--- config.mk ---
export PLATFORM = ihp-sg13g2
export DESIGN_NAME = gon_gather_sequencer
export DESIGN_NICKNAME = d
export VERILOG_FILES = /design/src/rtl/gon_pkg.sv /design/src/rtl/gon_tag_counter.sv /design/src/rtl/gon_gather_sequencer.sv
export SDC_FILE = /design/constraint.sdc
export NUM_CORES = 1
export LEC_CHECK = 0
export BUFFER_PORTS_ARGS = -buffer_cell sg13g2_buf_2
export CAP_MARGIN = 10
export CORE_MARGIN = 17
export CORE_UTILIZATION = 25
export CTS_CLUSTER_DIAMETER = 120
export DETAILED_ROUTE_END_ITERATION = 8
export PLACE_DENSITY = 0.44
export SYNTH_ARGS = -nofsm -noshare
export SYNTH_HDL_FRONTEND = slang
export SYNTH_HIERARCHICAL = 1
export SYNTH_SLANG_ARGS = --single-unit
--- constraint.sdc ---
create_clock -name clk -period 2.45 [get_ports clk]
set_input_delay 0.245 -clock clk [delete_from_list [all_inputs] [get_ports clk]]
set_output_delay 0.245 -clock clk [all_outputs]
set_load 0.005 [all_outputs]
--- src/rtl/gon_pkg.sv ---
// Shared widths, FSM encoding and ready_tag field helpers for the GON Y-bus gather path.
package gon_pkg;
  localparam int ID_LEN    = 5;
  localparam int ROW_LEN   = 4;
  localparam int VALUE_LEN = 32;
  localparam int TAG_W     = ROW_LEN + ID_LEN + 1;
  localparam int READY_BIT = ROW_LEN + ID_LEN;
  localparam int ROW_LSB   = ID_LEN;

  typedef enum logic [2:0] {
    ST_IDLE  = 3'd0,
    ST_REQ   = 3'd1,
    ST_WAIT  = 3'd2,
    ST_WRITE = 3'd3,
    ST_DONE  = 3'd4
  } state_e;

  function automatic logic [TAG_W-1:0] make_tag(input logic [ROW_LEN-1:0] row,
                                                input logic [ID_LEN-1:0]  col);
    make_tag = {1'b1, row, col};
  endfunction
endpackage

--- src/rtl/gon_tag_counter.sv ---
// Row-major 2-D tag counter with a running linear write address (base + row*cols + col).
module gon_tag_counter
  import gon_pkg::*;
#(
  parameter int ADDR_LEN = 16
) (
  input  logic                clk,
  input  logic                rst,
  input  logic                load,
  input  logic                advance,
  input  logic [ROW_LEN:0]    row_count,
  input  logic [ID_LEN:0]     col_count,
  input  logic [ADDR_LEN-1:0] base,
  output logic [ROW_LEN-1:0]  row,
  output logic [ID_LEN-1:0]   col,
  output logic [ADDR_LEN-1:0] addr,
  output logic                last
);
  logic [ROW_LEN-1:0]  row_q, row_d;
  logic [ID_LEN-1:0]   col_q, col_d;
  logic [ADDR_LEN-1:0] addr_q, addr_d;
  logic [ROW_LEN:0]    rcnt_q, rcnt_d;
  logic [ID_LEN:0]     ccnt_q, ccnt_d;
  logic                row_last_s, col_last_s;

  assign row_last_s = ({1'b0, row_q} == (rcnt_q - (ROW_LEN+1)'(1)));
  assign col_last_s = ({1'b0, col_q} == (ccnt_q - (ID_LEN+1)'(1)));

  // Next-state: load the window on start, step one tag per accepted write.
  always_comb begin
    row_d  = row_q;
    col_d  = col_q;
    addr_d = addr_q;
    rcnt_d = rcnt_q;
    ccnt_d = ccnt_q;
    if (load) begin
      row_d  = {ROW_LEN{1'b0}};
      col_d  = {ID_LEN{1'b0}};
      addr_d = base;
      rcnt_d = row_count;
      ccnt_d = col_count;
    end else if (advance) begin
      addr_d = addr_q + ADDR_LEN'(1);
      if (col_last_s) begin
        col_d = {ID_LEN{1'b0}};
        row_d = row_q + ROW_LEN'(1);
      end else begin
        col_d = col_q + ID_LEN'(1);
      end
    end else begin
      addr_d = addr_q;
    end
  end

  // Counter and latched window registers.
  always_ff @(posedge clk or negedge rst) begin
    if (!rst) begin
      row_q  <= {ROW_LEN{1'b0}};
      col_q  <= {ID_LEN{1'b0}};
      addr_q <= {ADDR_LEN{1'b0}};
      rcnt_q <= {(ROW_LEN+1){1'b0}};
      ccnt_q <= {(ID_LEN+1){1'b0}};
    end else begin
      row_q  <= row_d;
      col_q  <= col_d;
      addr_q <= addr_d;
      rcnt_q <= rcnt_d;
      ccnt_q <= ccnt_d;
    end
  end

  assign row  = row_q;
  assign col  = col_q;
  assign addr = addr_q;
  assign last = row_last_s & col_last_s;
endmodule

--- src/rtl/gon_gather_sequencer.sv ---
// Request-side gather controller: sweeps a row/col tag window over the Y-bus and
// writes each returned value into the global buffer at a running linear address.
module gon_gather_sequencer
  import gon_pkg::*;
#(
  parameter int ADDR_LEN = 16,
  parameter int TIMEOUT  = 15
) (
  input  logic                 clk,
  input  logic                 rst,
  input  logic                 start,
  input  logic [ROW_LEN:0]     row_count,
  input  logic [ID_LEN:0]      col_count,
  input  logic [ADDR_LEN-1:0]  base_addr,
  output logic                 busy,
  output logic                 done,
  output logic                 timeout_err,
  output logic [TAG_W-1:0]     ready_tag,
  input  logic [VALUE_LEN:0]   enable_value,
  output logic                 wr_en,
  output logic [ADDR_LEN-1:0]  wr_addr,
  output logic [VALUE_LEN-1:0] wr_data,
  input  logic                 wr_ready
);
  localparam int WCNT_W = $clog2(TIMEOUT + 1);
  localparam logic [WCNT_W-1:0] WAIT_LAST = WCNT_W'(TIMEOUT - 1);

  state_e               state_q, state_d;
  logic [WCNT_W-1:0]    wait_q, wait_d;
  logic [VALUE_LEN-1:0] data_q, data_d;
  logic                 err_q, err_d;
  logic                 busy_q, busy_d;
  logic                 done_q, done_d;
  logic                 wr_en_q, wr_en_d;
  logic                 load_s, advance_s, last_s;
  logic [ROW_LEN-1:0]   row_s;
  logic [ID_LEN-1:0]    col_s;
  logic [ADDR_LEN-1:0]  addr_s;

  gon_tag_counter #(.ADDR_LEN(ADDR_LEN)) u_tag_counter (
    .clk       (clk),
    .rst       (rst),
    .load      (load_s),
    .advance   (advance_s),
    .row_count (row_count),
    .col_count (col_count),
    .base      (base_addr),
    .row       (row_s),
    .col       (col_s),
    .addr      (addr_s),
    .last      (last_s)
  );

  // Sweep FSM next-state and output decisions.
  always_comb begin
    state_d   = state_q;
    wait_d    = wait_q;
    data_d    = data_q;
    err_d     = err_q;
    busy_d    = busy_q;
    done_d    = 1'b0;
    wr_en_d   = 1'b0;
    load_s    = 1'b0;
    advance_s = 1'b0;
    case (state_q)
      ST_IDLE: begin
        if (start) begin
          load_s = 1'b1;
          err_d  = 1'b0;
          busy_d = 1'b1;
          if ((row_count == {(ROW_LEN+1){1'b0}}) || (col_count == {(ID_LEN+1){1'b0}})) begin
            state_d = ST_DONE;
            done_d  = 1'b1;
          end else begin
            state_d = ST_REQ;
          end
        end else begin
          state_d = ST_IDLE;
        end
      end
      ST_REQ: begin
        wait_d  = {WCNT_W{1'b0}};
        state_d = ST_WAIT;
      end
      ST_WAIT: begin
        // Enable is checked first so it wins over a same-cycle timeout.
        if (enable_value[VALUE_LEN]) begin
          data_d  = enable_value[VALUE_LEN-1:0];
          wr_en_d = 1'b1;
          state_d = ST_WRITE;
        end else if (wait_q == WAIT_LAST) begin
          data_d  = {VALUE_LEN{1'b0}};
          err_d   = 1'b1;
          wr_en_d = 1'b1;
          state_d = ST_WRITE;
        end else begin
          wait_d = wait_q + WCNT_W'(1);
        end
      end
      ST_WRITE: begin
        if (wr_ready) begin
          advance_s = 1'b1;
          if (last_s) begin
            state_d = ST_DONE;
            done_d  = 1'b1;
            busy_d  = 1'b0;
          end else begin
            state_d = ST_REQ;
          end
        end else begin
          wr_en_d = 1'b1;
        end
      end
      ST_DONE: begin
        busy_d  = 1'b0;
        state_d = ST_IDLE;
      end
      default: begin
        state_d = ST_IDLE;
        busy_d  = 1'b0;
      end
    endcase
  end

  // FSM state and registered outputs.
  always_ff @(posedge clk or negedge rst) begin
    if (!rst) begin
      state_q <= ST_IDLE;
      wait_q  <= {WCNT_W{1'b0}};
      data_q  <= {VALUE_LEN{1'b0}};
      err_q   <= 1'b0;
      busy_q  <= 1'b0;
      done_q  <= 1'b0;
      wr_en_q <= 1'b0;
    end else begin
      state_q <= state_d;
      wait_q  <= wait_d;
      data_q  <= data_d;
      err_q   <= err_d;
      busy_q  <= busy_d;
      done_q  <= done_d;
      wr_en_q <= wr_en_d;
    end
  end

  assign ready_tag   = ((state_q == ST_REQ) || (state_q == ST_WAIT)) ? make_tag(row_s, col_s)
                                                                      : {TAG_W{1'b0}};
  assign busy        = busy_q;
  assign done        = done_q;
  assign timeout_err = err_q;
  assign wr_en       = wr_en_q;
  assign wr_addr     = addr_s;
  assign wr_data     = data_q;
endmodule

==> flow_summary.toml, run 1 <==
[floorplan]
rows = 44
dieArea_sq_mm = 0.0414
start_util = 0.256
die_h_um = 204
fp.coreArea_sq_mm = 0.0281
ios = 126
num_tap_cells = 0
die_x_um = 204

[global_routing]
track_usage = 0.0527
grt-ovfl-total = 0
grt_pass1_wl_um = 24700
grt_pass1_vias = 3628
antenna_found_initial = 0
grt_max_degree = 17

[layout]
finalNonFillerCells = 592
drive_gt1_frac = 0.262
syn_to_final_growth_pct = 27.5
diodes = 0
final_nets = 657

[synthesis]
synth_xor_xnor_area_share = 0.0465
synthMuxAreaShare = 0.0333
synth_compound_area_frac = 0.111
yosysSeqAreaShare = 0.539
synthSimpleGateAreaFrac = 0.208
synth_comb_area_leader = "simple AND/OR/NAND/NOR gates"
synth_cell_types = 33
synth.net_count = 494
syn-cell-area_sq_mm = 0.00719
avgSynthCellArea_sq_um = 16.7
ys.flop_type = "dfrbpq_1"
ys_ff_latch = 79
syn_inst = 430
synth_warnings = 4

[routing]
drc = 0
wl_metal3_um = 8120
via_per_inst = 5.71
dr.max_layer_used = "Metal4"
dr_wl_metal4_um = 78
wl_um = 15900
vias = 3381
metal2_length_um = 7730
ant_nets = 0
firstDrtPassIters = 4
wl_per_cell_um = 26.9
drt-initial-drc-count = 105

[power]
clkPwrFrac = 0.251
comb_power_share = 0.256
switching_share = 0.255
p_int_uw = 4160
cellPowerDensity_mw_per_mm2 = 610
p_leak_uw = 1.23
seqPwrFrac = 0.493
ir_drop_v = 0.00326
p_sw_uw = 1430

[clock_network]
cts_setup_buffers = 0
clockRootBuffer = "buf_8"
numCtsBuffers = 17
cts_tree = "built"
cts-resized-gates = 0
clk_pin_slew_ns = 0.03
clk_latency_ns = 0.30
cts_sinks = 79
cts_max_path_buffers = 2
htreeDepth = 4
cts_hold_buf = 0

[sta]
hold_violations = 0
tns_ns = 0
fmax_mhz = 591
period_share = 0.691
setup_violations = 0
finalMaxSlewViolations = 0
slew_headroom = 0.841
fin_crit_ns = 1.69
rsz0062_at_grt = "false"
tightest_slew_ns = 0.399
finClkSkew_ns = 0.00990
drv_fanout = 1

[setup_path]
critPathMaxFanout = 8
worstPathArrival_ns = 1.45
worstSetupStartpoint = "state_q[0]"
cp.required_ns = 2.20
path_class = "flop to output port"
reg2reg_from = "state_q[2]"
end_kind = "output port"
cp-start-kind = "flop"

[run_status]
violations = "max-fanout violations"
status = "complete, but fails checks"

[worst_hold_path]
hold_path.class = "input port to flop"
worstHoldStart = "enable_value[7]"

[place]
dp_hpwl_um = 12900
io_buffers = 125
gp_congestion = 0.515
place_inst = 574

[job]
max_cap_violations = 0
==> sequential cells by signal, summed over array words and instances (netlist names) <==
signal                cells
u_tag_counter/row         4
u_tag_counter/addr       16
state_q                   3
timeout_err               1
u_tag_counter/rcnt_q      5
u_tag_counter/col         5
busy                      1
u_tag_counter/ccnt_q      6
wait_q                    4
done                      1
wr_en                     1
wr_data                  32
==> power by group through the flow <==
stage / clock network, uW / logic [uW] / registers (uW)
after floorplan: 0 / 850 / 2730
after global placement: 0 / 1460 / 2780
after detailed placement: 0 / 1460 / 2780
after CTS: 1430 / 1470 / 2770
after global routing: 1480 / 1620 / 2820
final: 1400 / 1430 / 2760
==> routing by layer <==
metal,vias up,GRT usage
Metal5,-,0
Metal4,0,0
Metal3,14,0.0961
Metal2,1545,0.116
Metal1,1822,-
==> cell families after synthesis <==
| group | count (synthesis) |
|---|---|
| and+or+nand+nor | 164 |
| AOI/OAI and AO/OA | 85 |
| DFF | 79 |
| buffers and inverters | 66 |
| xor gates and xnor gates | 23 |
| muxes | 13 |
==> layout make-up <==
cell class	count	area [sq um]
clock buffer	17	749
clock inverter	1	5.44
fill	1876	18900
inverter	48	261
multi-input combinational	285	2860
sequential	79	3870
timing repair buffer	162	1410
==> worst max-delay path, cell delays in order (launching register included) <==
cell      delay, ns
dfrbpq_1       0.18
buf_1          0.16
xnor2_1        0.11
nor2_1         0.26
buf_1          0.22
and2_1         0.13
buf_2          0.08
==> cell usage in the layout, fill, tap and decap left out, types with 2 or more instances in the layout <==
| master | count |
|---|---|
| a21o_1 | 3 |
| a21oi_1 | 7 |
| a22oi_1 | 3 |
| and2_1 | 16 |
| and3_1 | 3 |
| and4_1 | 7 |
| buf_1 | 34 |
| buf_16 | 16 |
| buf_2 | 127 |
| dfrbpq_1 | 79 |
| inv_1 | 49 |
| mux2_1 | 11 |
| mux2_2 | 2 |
| nand2_1 | 62 |
| nand2b_1 | 7 |
| nand3_1 | 12 |
| nand4_1 | 5 |
| nor2_1 | 14 |
| nor2b_1 | 9 |
| nor3_1 | 9 |
| nor3_2 | 2 |
| nor4_1 | 11 |
| nor4_2 | 3 |
| o21ai_1 | 70 |
| xnor2_1 | 9 |
| xor2_1 | 14 |
==> cells in the mapped netlist (2+ instances only) <==
cell | number | share of area
a21o_1 | 3 | 0.0053
inv_1 | 48 | 0.036
and3_1 | 3 | 0.0053
nor3_1 | 9 | 0.011
mux2_1 | 11 | 0.028
a22oi_1 | 3 | 0.0045
and4_1 | 7 | 0.014
buf_1 | 11 | 0.011
and2_1 | 16 | 0.020
buf_2 | 3 | 0.0038
o21ai_1 | 70 | 0.088
xnor2_1 | 9 | 0.018
nand2_1 | 62 | 0.063
nor4_2 | 3 | 0.0091
nor2_1 | 14 | 0.014
nand4_1 | 5 | 0.0076
xor2_1 | 14 | 0.028
nand3_1 | 12 | 0.015
mux2_2 | 2 | 0.0056
nor3_2 | 2 | 0.0045
nor4_1 | 11 | 0.017
buf_8 | 3 | 0.0098
a21oi_1 | 7 | 0.0088
dfrbpq_1 | 79 | 0.54
nand2b_1 | 7 | 0.0088
nor2b_1 | 9 | 0.011
==> metrics by stage <==
step                utilization  hold WS [ns]  total power (uW)  worst slack, ns  instance area (sq um)
global placement          0.299         0.287              4230            0.895                   8410
finish                    0.326         0.105              5590            0.757                   9160
floorplan                     -         0.283              3580             1.05                   7190
detailed placement        0.299         0.290              4240            0.844                   8410
global route              0.326        0.0833              5920            0.563                   9160
CTS                       0.326        0.0805              5670            0.694                   9160
==> path summary, 6_finish.rpt <==
kind | depth (start not counted) | slack (ns) | to
worst max register to register | 7 | 0.83 | u_tag_counter/addr[13]
worst min register to register | 2 | 0.30 | timeout_err
max in group asynchronous | 4 | 1.55 | wr_data[30]
worst min-delay path | 3 | 0.11 | wr_data[7]
min in group asynchronous | 1 | 0.19 | u_tag_counter/col[2]
worst max-delay path | 6 | 0.76 | ready_tag[4]
Power figures use the tool's default switching activity.
==> run 2, diff against run 1 <==
--- a/config.mk
+++ b/config.mk
@@ -11,7 +11,7 @@
 export CORE_UTILIZATION = 25
 export CTS_CLUSTER_DIAMETER = 120
 export DETAILED_ROUTE_END_ITERATION = 8
-export PLACE_DENSITY = 0.44
+export PLACE_DENSITY = 0.46
 export SYNTH_ARGS = -nofsm -noshare
 export SYNTH_HDL_FRONTEND = slang
 export SYNTH_HIERARCHICAL = 1
==> constraint.sdc (replaced) <==
create_clock -name clk -period 1.46 [get_ports clk]
set_input_delay 0.146 -clock clk [delete_from_list [all_inputs] [get_ports clk]]
set_output_delay 0.146 -clock clk [all_outputs]
set_load 0.005 [all_outputs]
==> flow_summary.toml, run 2 (synthesized netlist as in run 1, its figures left out) <==
[run_status]
status = "complete, but fails checks"
violations = "max-fanout violations"

[layout]
syn_to_final_growth_pct = 35.7
final_cell_area_sq_mm = 0.00975
multi_input_area_sq_mm = 0.00288
final_nets = 703
diodes = 0
mostFrequentLayoutCell = "buf_2"
n_fill_cell = 1823
finalNonFillerCells = 638
drive_gt1_frac = 0.254
final_cell_mix = "buf_2 (127), dfrbpq_1 (78), o21ai_1 (70)"
ff_latch_area_sq_mm = 0.00387
largest_reg_flops = 32

[floorplan]
ios = 126
fp.coreArea_sq_mm = 0.0281
die_x_um = 204
rows = 44
die_h_um = 204
num_tap_cells = 0
start_util = 0.256
dieArea_sq_mm = 0.0414

[clock_network]
htreeDepth = 4
clockRootBuffer = "buf_8"
cts_tree = "built"
clk_pin_slew_ns = 0.03
cts_sinks = 79
clk_latency_ns = 0.30
numCtsBuffers = 17
cts_max_path_buffers = 2

[power]
ir_drop_v = 0.00723
p_leak_uw = 1.21
cellPowerDensity_mw_per_mm2 = 983
power_uw = 9590

[setup_path]
worst-r2r-setup-slack_ns = 0.12
cp-start-kind = "flop"
reg2reg_from = "u_tag_counter/ccnt_q[0]"
end_kind = "output port"
critPathMaxFanout = 5
path_class = "flop to output port"
r2r_cells = 8
cp.required_ns = 1.31
rr_endpoint = "state_q[0]"
worstSetupStartpoint = "state_q[0]"
worstSetupEndpoint = "ready_tag[6]"
worstPathArrival_ns = 1.21

[routing]
ant_nets = 0
firstDrtPassIters = 4
wl_um = 16500
drt-initial-drc-count = 124
drc = 0
vias = 3499
via_per_inst = 5.48
wl_per_cell_um = 25.8

[sta]
setup_violations = 0
period_share = 0.928
hold_ws_ns = 0.0161
slew_headroom = 0.889
fmax_mhz = 738
finClkSkew_ns = 0.00335
drv_fanout = 1
hold_violations = 0
tightest_slew_ns = 0.279
fin_crit_ns = 1.36
fin_ws_ns = 0.105
finalMaxSlewViolations = 0

[place]
place_ws_ns = 0.0203
placed_cell_area_sq_mm = 0.00857
dp_hpwl_um = 13100
io_buffers = 125
place_inst = 594
gp_congestion = 0.524

[job]
max_cap_violations = 0

[global_routing]
antenna_found_initial = 0
grt_use_metal2 = 0.125
grt_pass1_vias = 3763
grt-ovfl-total = 0
use_metal3 = 0.0955
top_usage_layer = "Metal2"
use_metal4 = 0
track_usage = 0.0545
grt_pass1_wl_um = 25400
grt_max_degree = 17

[worst_hold_path]
hold_path.class = "input port to flop"
## run 2: changes by cell type in the layout (fill, tap and decap cells not counted), moves of 2 or more
| cell | before | now |
|---|---|---|
| buf_1 | 34 | 55 |
| nor2_2 | 1 | 3 |
| buf_8 | 1 | 3 |
| nor2_1 | 14 | 12 |
| dlygate4sd3_1 | 0 | 23 |
## run 2: metrics by stage
stage | util | TNS (ns)
6_report | 0.347 | 0
5_1_grt | 0.347 | -0.0160
4_1_cts | 0.344 | 0
3_5_place_dp | 0.305 | 0
3_3_place_gp | 0.305 | 0
2_1_floorplan | - | 0
## run 2: area by class of cell
class,instances,share of cell area
Clock buffer,17,0.0768
Clock inverter,1,0.000558
Inverter,48,0.0268
Multi-Input combinational cell,285,0.295
Sequential cell,79,0.397
Timing Repair Buffer,208,0.204
## run 2: how the worst min path moves through the flow
stage	slack, ns	depth (start not counted)	from	end
after floorplan	0.24	0	rst	busy
after global placement	0.29	2	wr_data[4]	wr_data[4]
after detailed placement	0.29	2	wr_data[8]	wr_data[8]
after CTS	0.001	3	base_addr[10]	u_tag_counter/addr[10]
after global routing	0.003	3	enable_value[25]	wr_data[25]
final	0.02	3	enable_value[0]	wr_data[0]
## run 2: report_power, final
part           switching [uW]  total, uW  internal (uW)
combinational            1300       2640           1340
clock                     697       2340           1640
sequential                435       4620           4180
## run 2: per-layer routing
metal   vias up  wire length, um
Metal1     1915                -
Metal2     1572             8300
Metal3       10             8080
Metal4        2               53
Metal5        -               60
## run 2: critical path: stages, from the launching register on
cell and delay (ns):
dfrbpq_1 0.18, buf_1 0.11, buf_2 0.12, xnor2_1 0.10, nor2_2 0.12, buf_1 0.10, and2_1 0.10, buf_2 0.08
## run 2: repair_timing
| action | 4_1_cts | 5_1_grt |
|---|---|---|
| endpoints found under the hold margin | 20 | 3 |
| hold buffers | 20 | 3 |
| setup buffers | 0 | 3 |
| gates resized for setup | 4 | 5 |
| pin swaps | 0 | 6 |
| endpoints found under the setup margin | 8 | 13 |
==> run 3, diff against run 2 <==
--- a/config.mk
+++ b/config.mk
@@ -12,6 +12,8 @@
 export CTS_CLUSTER_DIAMETER = 120
 export DETAILED_ROUTE_END_ITERATION = 8
 export PLACE_DENSITY = 0.46
+export SETUP_SLACK_MARGIN = 0.4
+export SLEW_MARGIN = 25
 export SYNTH_ARGS = -nofsm -noshare
 export SYNTH_HDL_FRONTEND = slang
 export SYNTH_HIERARCHICAL = 1
==> flow_summary.toml, run 3 (synthesized netlist as in run 1, its figures left out) <==
[run_status]
status = "complete, but fails checks"
violations = "max-fanout violations"

[sta]
rsz0062_at_grt = "true"
period_share = 0.838
fmax_mhz = 817
tns_ns = 0
finalMaxSlewViolations = 0
slew_headroom = 0.899
drv_fanout = 1
setup_violations = 0
finClkSkew_ns = 0.00232
fin_crit_ns = 1.22
hold_ws_ns = 0.0139
tightest_slew_ns = 0.254
hold_violations = 0

[layout]
syn_to_final_growth_pct = 52.7
diodes = 0
largest_reg_flops = 32
final_cell_mix = "buf_2 (142), o21ai_1 (70), dfrbpq_1 (69)"
final_nets = 747
drive_gt1_frac = 0.345
final_cell_area_sq_mm = 0.0110
mostFrequentLayoutCell = "buf_2"

[global_routing]
antenna_found_initial = 0
grt-ovfl-total = 0
grt_pass1_vias = 4057
grt_pass1_wl_um = 26900
grt_max_degree = 17
track_usage = 0.0576

[job]
max_cap_violations = 0

[place]
io_buffers = 125
gp_congestion = 0.502
placed_cell_area_sq_mm = 0.00857
dp_hpwl_um = 13000

[clock_network]
clk_latency_ns = 0.30
numCtsBuffers = 17
cts_max_path_buffers = 2
cts_sinks = 79
clk_pin_slew_ns = 0.03
clockRootBuffer = "buf_8"
htreeDepth = 4
cts_tree = "built"

[floorplan]
fp.coreArea_sq_mm = 0.0281
rows = 44
die_x_um = 204
num_tap_cells = 0
ios = 126
dieArea_sq_mm = 0.0414
die_h_um = 204
start_util = 0.256

[power]
p_leak_uw = 1.15
ir_drop_v = 0.00796
cellPowerDensity_mw_per_mm2 = 959
power_uw = 10500

[setup_path]
critPathMaxFanout = 8
path_class = "flop to output port"
cp.required_ns = 1.31
cp-start-kind = "flop"
end_kind = "output port"
worstPathArrival_ns = 1.08

[routing]
firstDrtPassIters = 4
wl_per_cell_um = 25.2
drt-initial-drc-count = 102
ant_nets = 0
vias = 3758
wl_um = 17500
via_per_inst = 5.40
drc = 0

[worst_hold_path]
hold_path.class = "input port to flop"
==> run 3: changes by cell type in the layout (fill, tap and decap cells not counted), moves of 4 or more <==
cell and change:
buf_8 +21, nand2_1 -9, buf_16 +4, buf_2 +15, buf_1 +5, nor4_1 -7
dfrbpq_2 +9, nor4_2 +7, nand2_2 +9, dlygate4sd3_1 +11, dfrbpq_1 -9
==> run 3: per-layer routing <==
layer | up-vias | wire length (um) | GRT usage
Metal3 | 37 | 8100 | 0.0951
Metal5 | - | 0 | 0
Metal4 | 0 | 91 | 0
Metal2 | 1690 | 9310 | 0.140
Metal1 | 2031 | - | -
==> run 3: stage by stage <==
step	worst slack, ns	cells	util
4_1_cts	0.205	680	0.379
2_1_floorplan	0.178	430	-
5_1_grt	0.141	696	0.391
6_report	0.237	696	0.391
3_5_place_dp	0.0749	582	0.305
3_3_place_gp	0.0604	582	0.305
==> run 3: area by class of cell <==
type | instances | area (sq um)
clock buffer | 31 | 851
clock inverter | 1 | 5.44
fill | 1790 | 17100
inverter | 48 | 267
multi-input combinational | 285 | 3020
sequential | 79 | 3890
timing repair buffer | 252 | 2940
==> run 3: worst max-delay path, cell delays in order, from the launching register on <==
cell and delay [ns]:
dfrbpq_2 0.20, buf_8 0.08, xnor2_1 0.11, nor2_2 0.11, buf_8 0.11, and2_1 0.09, buf_2 0.08
==> run 3: what timing repair did <==
action,4_1_cts,5_1_grt
setup buffers,34,14
endpoints found under the setup margin,85,85
endpoints found under the hold margin,32,2
gates cloned,0,0
pin swaps,27,15
hold buffers,32,2
gates resized for setup,70,25
==> run 3: worst paths after layout <==
kind,from,to,slack (ns),cells after the start
max,state_q[0],ready_tag[2],0.24,6
min,enable_value[24],wr_data[24],0.01,3
max reg2reg,state_q[2],u_tag_counter/addr[14],0.24,8
min reg2reg,wr_data[18],wr_data[18],0.30,2
max in group asynchronous,rst,u_tag_counter/addr[0],0.90,3
min in group asynchronous,rst,u_tag_counter/addr[3],0.14,1
==> run 3: where the power goes <==
part	switching, uW	internal [uW]
Sequential	469	4200
Clock	751	1750
Combinational	1490	1870
Total	2710	7810
